## config.mk

```make
export PLATFORM = asap7
export DESIGN_NAME = ram_1r1w_init
export DESIGN_NICKNAME = d
export VERILOG_FILES = /design/src/rtl/ram_1r1w_init.sv
export SDC_FILE = /design/constraint.sdc
export NUM_CORES = 1
export LEC_CHECK = 0
export BUFFER_PORTS_ARGS = -buffer_cell BUFx2_ASAP7_75t_R
export CORE_MARGIN = 1
export CORE_UTILIZATION = 45
export CORNER = BC
export DETAILED_ROUTE_END_ITERATION = 8
export PLACE_DENSITY = 0.73
export SLEW_MARGIN = 20
export SYNTH_ARGS = -nofsm -noshare
export SYNTH_HDL_FRONTEND = slang
export SYNTH_SLANG_ARGS = --single-unit
export TNS_END_PERCENT = 1
```

## constraint.sdc

```tcl
# times in ps, capacitances in fF
create_clock -name clk -period 330 [get_ports clk]
set_clock_uncertainty 20 [all_clocks]
set_input_delay 16.5 -clock clk [delete_from_list [all_inputs] [get_ports clk]]
set_output_delay 16.5 -clock clk [all_outputs]
set_load 0.5 [all_outputs]
```

## src/rtl/ram_1r1w_init.sv

```systemverilog
// 1R1W RAM that fills itself with INIT_VALUE after reset, with optional write-to-read
// forwarding, per-chunk even parity and a 1- or 2-cycle read pipeline.
module ram_1r1w_init #(
    parameter int               DEPTH           = 4,
    parameter int               WIDTH           = 32,
    parameter int               READ_LATENCY    = 2,
    parameter int               BYPASS          = 1,
    parameter int               INCLUDE_PARITY  = 0,
    parameter int               BITS_PER_PARITY = 32,
    parameter logic [WIDTH-1:0] INIT_VALUE      = '0
) (
    input  logic             clk,
    input  logic             rst_n,
    input  logic             we,
    input  logic [DEPTH-1:0] waddr,
    input  logic [WIDTH-1:0] din,
    input  logic             inj_perr,
    input  logic             re,
    input  logic [DEPTH-1:0] raddr,
    output logic [WIDTH-1:0] dout,
    output logic             dout_valid,
    output logic             perr,
    output logic [DEPTH-1:0] perr_addr,
    output logic             perr_seen,
    output logic             init_done
);
    localparam int ENTRIES = 1 << DEPTH;
    localparam int NPAR    = (WIDTH + BITS_PER_PARITY - 1) / BITS_PER_PARITY;
    localparam int LAST    = READ_LATENCY - 1;

    typedef enum logic {ST_INIT, ST_READY} state_t;
    typedef struct packed {
        logic [NPAR-1:0]  par;
        logic [WIDTH-1:0] data;
    } word_t;

    function automatic logic [NPAR-1:0] calc_par(input logic [WIDTH-1:0] d);
        logic [NPAR-1:0] p;
        p = '0;
        for (int b = 0; b < WIDTH; b++) p[b / BITS_PER_PARITY] ^= d[b];
        return p;
    endfunction

    state_t           state_q, state_d;
    logic [DEPTH-1:0] init_addr_q, init_addr_d;
    word_t            mem_q [ENTRIES];
    logic             mem_we;
    logic [DEPTH-1:0] mem_wa;
    word_t            mem_wd, wr_word, rd_word;
    logic             ready, rd_acc;

    word_t                     pipe_q [READ_LATENCY];
    word_t                     pipe_d [READ_LATENCY];
    logic [DEPTH-1:0]          paddr_q [READ_LATENCY];
    logic [DEPTH-1:0]          paddr_d [READ_LATENCY];
    logic [READ_LATENCY-1:0]   vld_pipe_q, vld_pipe_d;
    logic                      perr_seen_q, perr_seen_d;
    logic [DEPTH-1:0]          perr_addr_q, perr_addr_d;

    assign ready  = (state_q == ST_READY);
    assign rd_acc = ready & re;

    always_comb begin
        state_d     = state_q;
        init_addr_d = init_addr_q;
        if (state_q == ST_INIT) begin
            init_addr_d = init_addr_q + DEPTH'(1);
            if (&init_addr_q) state_d = ST_READY;
        end
    end

    // Init sweep owns the write port until READY; user writes are dropped meanwhile.
    always_comb begin
        wr_word.data = din;
        wr_word.par  = calc_par(din) ^ NPAR'(inj_perr);
        mem_we       = rst_n & (ready ? we : 1'b1);
        mem_wa       = ready ? waddr : init_addr_q;
        mem_wd       = ready ? wr_word : word_t'{par: calc_par(INIT_VALUE), data: INIT_VALUE};
        rd_word      = mem_q[raddr];
        if (BYPASS != 0 && we && waddr == raddr) rd_word = wr_word;
    end

    always_ff @(posedge clk) begin
        if (mem_we) mem_q[mem_wa] <= mem_wd;
    end

    always_comb begin
        vld_pipe_d[0] = rd_acc;
        pipe_d[0]     = rd_acc ? rd_word : pipe_q[0];
        paddr_d[0]    = rd_acc ? raddr : paddr_q[0];
        for (int i = 1; i < READ_LATENCY; i++) begin
            vld_pipe_d[i] = vld_pipe_q[i-1];
            pipe_d[i]     = vld_pipe_q[i-1] ? pipe_q[i-1] : pipe_q[i];
            paddr_d[i]    = vld_pipe_q[i-1] ? paddr_q[i-1] : paddr_q[i];
        end
    end

    assign dout       = pipe_q[LAST].data;
    assign dout_valid = vld_pipe_q[LAST];
    assign perr       = (INCLUDE_PARITY != 0) && dout_valid &&
                        (calc_par(pipe_q[LAST].data) != pipe_q[LAST].par);

    // Only the first error's address is kept.
    always_comb begin
        perr_seen_d = perr_seen_q | perr;
        perr_addr_d = (perr && !perr_seen_q) ? paddr_q[LAST] : perr_addr_q;
    end

    always_ff @(posedge clk or negedge rst_n) begin
        if (!rst_n) begin
            state_q     <= ST_INIT;
            init_addr_q <= '0;
            vld_pipe_q  <= '0;
            perr_seen_q <= 1'b0;
            perr_addr_q <= '0;
            for (int i = 0; i < READ_LATENCY; i++) begin
                pipe_q[i]  <= '0;
                paddr_q[i] <= '0;
            end
        end else begin
            state_q     <= state_d;
            init_addr_q <= init_addr_d;
            vld_pipe_q  <= vld_pipe_d;
            perr_seen_q <= perr_seen_d;
            perr_addr_q <= perr_addr_d;
            for (int i = 0; i < READ_LATENCY; i++) begin
                pipe_q[i]  <= pipe_d[i];
                paddr_q[i] <= paddr_d[i];
            end
        end
    end

    assign perr_seen = perr_seen_q;
    assign perr_addr = perr_addr_q;
    assign init_done = ready;
endmodule

```

==> results of run 1 <==
-- per-stage QoR --
step	cells	setup WS (ps)
after CTS	3606	4.40
final	3609	18.9
after floorplan	3182	95.9
after global routing	3609	16.6
after detailed placement	3318	12.7
after global placement	3318	15.1
-- worst paths after layout --
path | startpoint | endpoint | slack [ps] | cells after the start
hold / removal | re | vld_pipe_q[0] | 3 | 6
setup / recovery | init_done | mem_q[1][27] | 19 | 10
hold reg to reg | mem_q[3][9] | mem_q[3][9] | 17 | 1
setup reg to reg | init_done | mem_q[1][27] | 19 | 10
min in group asynchronous | rst_n | init_done | 13 | 7
max in group asynchronous | rst_n | pipe_q[62] | 197 | 8
-- cell usage after synthesis, types with 7 or more instances --
library cell and count:
DFFHQNx1 512, AND3x1 387, AO21x1 352, NAND2x1 336, INVx1 329, OA211x2 290, BUFx2 225, AOI21x1 192
NOR2x1 131, DFFASRHQNx1 71, OA33x2 64, BUFx3 49, AND2x2 34, OA21x2 33, OR3x1 33, BUFx4f 22
BUFx6f 12, BUFx12f 7
-- where the power goes --
group | switching (mW) | internal, mW | leakage [nW] | total (mW)
Clock | 0.955 | 1.02 | 12.2 | 1.98
Combinational | 0.618 | 0.744 | 158 | 1.36
Sequential | 0.322 | 3.35 | 87.6 | 3.67
Total | 1.90 | 5.12 | 257 | 7.01
-- per-layer routing --
| layer | track usage | vias up | wire length, microns |
|---|---|---|---|
| M6 | 0 | 0 | 2 |
| M5 | 0.0131 | 2 | 161 |
| M4 | 0.0202 | 148 | 1170 |
| M1 | - | 10900 | - |
| M2 | 0.274 | 16000 | 3530 |
| M7 | 0 | - | 0 |
| M3 | 0.229 | 1902 | 4670 |
-- registers in the layout, summed over array words and instances, names as in the netlist --
signal / count
pipe_q: 32
vld_pipe_q: 2
dout: 32
mem_q: 512
init_done: 1
init_addr_q: 4
-- critical path, delay by kind of cell, from the launching register on --
family          cells  cell delay (ps)
compound gates      2               37
buf+inv             5              103
flops               1               51
simple gates        3               70
-- repair_timing --
| action | 4_1_cts | 5_1_grt |
|---|---|---|
| endpoints found under the setup margin | 0 | 13 |
| hold buffers | 234 | 0 |
| endpoints found under the hold margin | 616 | 0 |
| setup buffers | 0 | 3 |
-- cells in the final DEF (no fill, tap or decap), drive strengths merged --
cell,n
TIEHI,71
XNOR2,3
AND3,387
INV,335
OA211,290
AO32,4
DFFHQN,512
OA21,33
NOR2,131
AND4,4
TIELO,6
BUF,460
NAND2,338
OAI21,2
OR3,33
XOR2,4
AOI21,192
CKINVDC,1
DFFASRHQN,71
OR4,1
OR2,3
AO21,352
OR5,1
AND2,34
AO22,1
OA33,64
-- cell type report --
type                    instances  area (sq um)
clock inverters                 6         0.787
inverters                     330          14.5
fillers                      4370           453
well taps                     276          8.05
flip-flops and latches        583           176
tie cells                      77          3.37
multi-input cells            1877           184
clock buffers                  48          11.9
repair buffers                412          33.2
-- cells by family after synthesis --
family / after synthesis / synth area share
flops: 583 / 0.439
other cells: 2 / 0.000218
simple gates: 932 / 0.204
compound gates: 938 / 0.251
buf+inv: 645 / 0.103
xor+xnor: 7 / 0.00280
==> metrics.txt, run 1 <==
final core utilization 0.488; Synth Warn # 1; Critical Path Fanout Max 16; clk buf depth 3; Min-Delay Path Class in -> reg; Fin. Hold Viols 0; Setup-failing EPs final 0; PwrDens 16200 nW/um^2; Final nets 3355; Die Area 1010 sq um; Final Max Slew Viols 0; Mapped Cells 3107; number of global-route vias before repair 25000; Max Clock Freq about 3200 MHz; Diodes inserted 0; global route overflow 0; Post-Route WL 9530 microns; first-pass GRT wire length 14200 microns; clock-pin slew on the worst setup and hold paths 17 ps; fin area 432 sq um; drt first pass iters 4; crit path DAT 362 ps; DR WL/cell 2.64 microns; H-tree Lvls 1; register bit count reported by yosys 583; gr usage total 0.111; ANT nets after route 0; root buffer cell BUFx8; Core Box Area approximately 890 sq um; CTS tree done; Mean Syn Cell Area 0.129 sq um; Leak 257 nW; share of the synthesized area in the top cell type 0.372; part of the cycle the worst path needs 0.943; Num CTS Buffers 29; Area after DPL between 400 and 500 sq um; Slew @ Worst Pin 147 ps; setup TNS 0 ps; die span in x 31.9 microns; GP Congestion approximately 0.57; most common flop cell mapped by yosys DFFHQNx1; post-synthesis sequential area ratio 0.439; largest net degree at the start of global routing 65; most frequent CP cell BUFx3; initial core utilization 0.453; Final Critical Period 311 ps; area leader, netlist DFFHQNx1; CP max stage delay 51 ps; crit path capture type register; status finished, final reports clean; RSZ-0062 raised after global routing no; Iteration-0 DRC Markers 963; worst skew pair latency approximately 83 ps; relative slew slack 0.541; WHS between 3 and 4 ps; Port Buffers 77; critical path, cell by cell BUFx3, BUFx3, NOR2x1, AO22x2, BUFx2, AND4x2, BUFx3, NOR2x1, AO21x1, BUFx2; Max Cap Violations 0; area grow syn2layout 7.70%; HPWL Detailed 5630 microns; CP required 381 ps; Final Power 7.01 mW; Vias 29000; post_cts resized 0; maximum vdd drop around 0.0067 V; Top Ports 85; DRC violations left 0; Critical Path Start Type register; Distinct cells, synth 32; top cells by area, synth DFFHQNx1 (37%), AND3x1 (8.4%), OA211x2 (8.4%); CP Class reg -> reg; critical path's slowest cell DFFASRHQNx1; row cnt between 100 and 150; Post-Syn Area 401 sq um; share of cells above drive strength 1 0.275; vias per cell 8.02; Synth async-reset ratio 0.122; clk sinks 583; Die Height 31.9 microns
No activity file was read; power rests on OpenSTA's default activity.
==> inputs of run 2 (changes only) <==
--- a/config.mk
+++ b/config.mk
@@ -5,7 +5,7 @@
 export SDC_FILE = /design/constraint.sdc
 export NUM_CORES = 1
 export LEC_CHECK = 0
-export BUFFER_PORTS_ARGS = -buffer_cell BUFx2_ASAP7_75t_R
+export BUFFER_PORTS_ARGS = -buffer_cell BUFx4_ASAP7_75t_R
 export CORE_MARGIN = 1
 export CORE_UTILIZATION = 45
 export CORNER = BC
==> metrics.txt, run 2 (synthesized netlist as in run 1, its figures left out) <==
status finished, final reports clean; largest net degree at the start of global routing 101; r2r startpoint init_done; wl on M2 roughly 3600 microns; Largest Register mem_q; Worst Hold Launch waddr[1]; end of the worst register-to-register path mem_q[14][29]; part of the cycle the worst path needs 0.965; row cnt 110; Critical Path Start Type register; Vias 29100; PwrDens 16300 nW/um^2; Post-Route WL ~9500 microns; Hold EP mem_q[0][3]; root buffer cell BUFx8; Iteration-0 DRC Markers a little under 900; Port Buffers 77; Num CTS Buffers 29; Slew @ Worst Pin 176 ps; worst skew pair latency between 80 and 90 ps; DR WL/cell about 2.7 microns; reg2reg setup slack about 12 ps; H-tree Lvls 1; initial core utilization 0.453; Final Power 7.03 mW; CP required 378 ps; first-pass GRT wire length 14200 microns; clk buf depth 3; Diodes inserted 0; fin worst setup slack ~12 ps; Setup WS pre-CTS ~33 ps; clock-pin slew on the worst setup and hold paths around 25 ps; HPWL Detailed between 5000 and 6000 microns; commonest non-fill, non-tap cell in the layout DFFHQNx1; maximum vdd drop 0.00664 V; Final nets 3322; R2R depth 6; CP Class reg -> reg; Top Ports 85; number of global-route vias before repair ~25000; M4 WL post-DR 1140 microns; Fillers 4574; Max Clock Freq 3140 MHz; drt first pass iters 6; ANT nets after route 0; crit path DAT roughly 370 ps; GP Congestion 0.568; commonest non-fill, non-tap cells in the layout DFFHQNx1 (512), AND3x1 (385), AO21x1 (352); global route overflow 0; relative slew slack 0.450; clk sinks roughly 580; Max Cap Violations 0; Final Max Slew Viols 0; Core Box Area 885 sq um; Min-Delay Path Class in -> reg; Setup-failing EPs final 0; setup bufs post-CTS 0; Final Critical Period ~320 ps; area grow syn2layout 7.61%; Die Area 1010 sq um; CTS tree done; crit path capture type register; max reg flops 512; final core utilization 0.487; number of cells on the worst hold path 6; vias per cell 8.13; setup TNS 0 ps; Leak roughly 260 nW; Die Height about 32 microns; M3 wire len 4660 microns; die span in x roughly 32 microns; RSZ-0062 raised after global routing no; Critical Path Fanout Max 58; Fin. Hold Viols 0; gr usage total 0.111; DRC violations left 0; share of cells above drive strength 1 0.268
## run 2: cell types whose count changed in the layout (fill, tap and decap cells not counted), moves of 3 or more
cell	change
INVx5	+3
BUFx2	-108
BUFx4	+76
BUFx4f	-5
INVx3	+6
BUFx6f	-4
BUFx3	-4
## run 2: report_power, final
group | total [mW] | internal, mW | switching [mW]
registers | 3.67 | 3.35 | 0.322
clock network | 1.99 | 1.01 | 0.980
logic | 1.37 | 0.755 | 0.614
## run 2: worst max path at each step
stage | start | end | slack [ps] | cells after the start
finish | init_done | mem_q[14][29] | 12 | 6
global route | init_done | init_done | 0.9 | 3
CTS | init_done | init_done | 9 | 3
detailed placement | init_done | mem_q[14][29] | 33 | 6
global placement | init_done | mem_q[5][15] | 38 | 7
floorplan | init_done | mem_q[10][0] | 96 | 8
## run 2: per-layer routing
metal / GRT usage / share of wire
M6: 0 / 0.00053
M2: 0.277 / 0.37
M5: 0.0134 / 0.016
M4: 0.0171 / 0.12
M3: 0.230 / 0.49
M7: 0 / 0
## run 2: critical path, stage by stage, from the launching register on
cell and delay (ps):
DFFASRHQNx1 68, INVx2 29, AND3x1 25, OA211x2 31
BUFx3 41, AND3x1 36, AO21x1 13
## run 2: cell type report
cell class                      instances  area (sq um)  share of cell area
Clock buffer                           38          11.3              0.0261
Clock inverter                         15          1.55             0.00358
Inverter                              330          14.5              0.0335
Multi-Input combinational cell       1877           184               0.426
Sequential cell                       583           176               0.408
Tap cell                              276          8.05              0.0186
Tie cell                               77          3.37             0.00780
Timing Repair Buffer                  379          32.8              0.0760
## run 2: what timing repair did
action,4_1_cts,5_1_grt
endpoints found under the hold margin,572,0
endpoints found under the setup margin,1,0
hold buffers,207,0
resized for setup,2,0
## run 2: metrics by stage
stage                     hold WS [ps]  cells  cell area, sq um
after floorplan                  -20.4   3182               404
after global placement            5.70   3315               404
after detailed placement          5.66   3315               404
after CTS                         2.10   3575               432
after global routing              2.33   3575               432
final                             5.33   3575               432
==> inputs of run 3 (changes only) <==
--- a/config.mk
+++ b/config.mk
@@ -5,10 +5,12 @@
 export SDC_FILE = /design/constraint.sdc
 export NUM_CORES = 1
 export LEC_CHECK = 0
+export ABC_AREA = 1
 export BUFFER_PORTS_ARGS = -buffer_cell BUFx4_ASAP7_75t_R
 export CORE_MARGIN = 1
 export CORE_UTILIZATION = 45
 export CORNER = BC
+export CTS_CLUSTER_SIZE = 8
 export DETAILED_ROUTE_END_ITERATION = 8
 export PLACE_DENSITY = 0.73
 export SLEW_MARGIN = 20
==> metrics.txt, run 3 <==
status finished, final reports clean; clk buf depth 3; area grow syn2layout 12.2%; gr usage total 0.102; Reg power frac 0.429; Mean Syn Cell Area about 0.13 sq um; Mapped Cells 3301; global route overflow 0; crit path DAT 353 ps; end of the worst register-to-register path mem_q[8][20]; r2r startpoint init_done; DRC violations left 0; combinational power share 0.174; part of the cycle the worst path needs 0.923; Hold EP mem_q[11][22]; Distinct cells, synth 28; GP Congestion 0.557; Final Critical Period 305 ps; number of global-route vias before repair 25900; max reg flops 512; Synth Warn # 1; Final nets 3634; PwrDens 17800 nW/um^2; Setup WS pre-CTS 33.2 ps; Post-Syn Area ~440 sq um; die span in x 33.2 microns; root buffer cell BUFx8; post-synthesis sequential area ratio 0.403; initial core utilization 0.452; relative slew slack 0.444; clock-pin slew on the worst setup and hold paths 9 ps; clock power share 0.398; R2R depth 8; Min-Delay Path Class in -> reg; critical path's slowest cell DFFASRHQNx1; row cnt 115; crit path capture type register; vias per cell between 7 and 8; area leader, netlist DFFHQNx1; share of the synthesized area in the top cell type 0.341; Iteration-0 DRC Markers 354; Leak between 200 and 300 nW; setup TNS 0 ps; Port Buffers 77; largest net degree at the start of global routing 71; Final Max Slew Viols 0; commonest non-fill, non-tap cells in the layout OAI21x1 (832), NAND2x1 (580), DFFHQNx1 (512); number of cells on the worst hold path 8; Largest Register mem_q; ANT nets after route 0; Vias 28800; Net Sw Power 2.37 mW; Critical Path Fanout Max 17; CP Class reg -> reg; RSZ-0062 raised after global routing no; most common flop cell mapped by yosys DFFHQNx1; Num CTS Buffers a little over 80; CP required 378 ps; share of cells above drive strength 1 0.214; Worst Hold Launch din[22]; first-pass GRT wire length 14300 microns; Synth async-reset ratio 0.122; maximum vdd drop 0.00709 V; Top Ports 85; Max Cap Violations 0; drt first pass iters 5; HPWL Detailed approximately 6000 microns; H-tree Lvls 3; DR WL/cell between 2 and 2.5 microns; critical path, cell by cell INVx2, NOR2x1, AOI21x1, AND3x1, NAND2x2, BUFx3, NAND2x1, OAI21x1; post_cts resized 0; Diodes inserted 0; Fillers 4698; commonest cells in the netlist OAI21x1 (832), NAND2x1 (580), DFFHQNx1 (512); CP max stage delay 49 ps; Die Area 1100 sq um; Post-Route WL roughly 9000 microns; Setup-failing EPs final 0; register bit count reported by yosys 583; Hold Buf Count CTS between 200 and 250; Core Box Area 967 sq um; top cells by area, synth DFFHQNx1 (34%), OAI21x1 (22%), NAND2x1 (12%); fin worst setup slack approximately 25 ps; Die Height 33.2 microns; Fin. Hold Viols 0; cell-internal power 6.35 mW; sw frac 0.272; CTS tree done; reg2reg setup slack around 25 ps; WHS 6.32 ps; top-count cell post-synth OAI21x1; Slew @ Worst Pin 178 ps; clk sinks 583; commonest non-fill, non-tap cell in the layout OAI21x1; Max Clock Freq 3280 MHz; setup bufs post-CTS 0; worst skew pair latency 78 ps; Critical Path Start Type register
[run 3: kinds of logic (layout without fill, tap and decap cells)]
| family | Yosys count | count (layout) | share of synthesized area |
|---|---|---|---|
| compound gates | 1190 | 1190 | 0.315 |
| flops | 583 | 583 | 0.403 |
| xor+xnor | 11 | 11 | 0.00403 |
| buf+inv | 547 | 779 | 0.0819 |
| other cells | 2 | 77 | 0.000200 |
| simple gates | 968 | 968 | 0.197 |
[run 3: area by class of cell]
class	instances	area [sq um]	share of cell area
multi-input cells	2169	226	0.459
flip-flops and latches	583	176	0.359
repair buffers	432	39.1	0.0796
clock buffers	97	26.3	0.0536
tie cells	77	3.37	0.00686
well taps	288	8.40	0.0171
inverters	244	10.8	0.0221
clock inverters	6	1.34	0.00273
[run 3: critical path: cells and delay by family, from the launching register on]
family / cells / cell delay, ps
and+or+nand+nor: 4 / 123
AOI/OAI and AO/OA: 2 / 33
buffers and inverters: 2 / 59
DFF: 1 / 49
[run 3: how the worst max path moves through the flow]
stage / from / end / slack [ps] / depth (start not counted)
floorplan: init_done / mem_q[12][16] / 86 / 10
global placement: init_done / mem_q[8][23] / 37 / 8
detailed placement: init_done / mem_q[8][23] / 33 / 8
CTS: init_done / mem_q[8][19] / 30 / 8
global route: init_done / mem_q[8][20] / 18 / 8
finish: init_done / mem_q[8][20] / 25 / 8
[run 3: routing by layer]
layer	vias to the layer above	routed length [microns]	share of wire	global-route usage
M7	-	0	0	0
M4	156	861	0.093	0.0165
M3	1317	4500	0.49	0.205
M5	0	148	0.016	0.0166
M1	11100	-	-	-
M2	16200	3720	0.40	0.256
M6	0	0	0	0
[run 3: through the flow]
| step | std cells | area [sq um] | util | total power, mW |
|---|---|---|---|---|
| finish | 3896 | 491 | 0.508 | 8.73 |
| global route | 3896 | 491 | 0.508 | 8.95 |
| CTS | 3896 | 491 | 0.508 | 8.75 |
| detailed placement | 3573 | 448 | 0.463 | 5.23 |
| global placement | 3573 | 448 | 0.463 | 5.21 |
| floorplan | 3376 | 441 | - | 5.03 |
[run 3: power by group through the flow]
stage	registers, mW	clock network, mW	logic, mW
floorplan	3.76	0	1.27
global placement	3.79	0	1.42
detailed placement	3.80	0	1.43
CTS	3.75	3.49	1.51
global route	3.77	3.59	1.59
finish	3.74	3.47	1.51
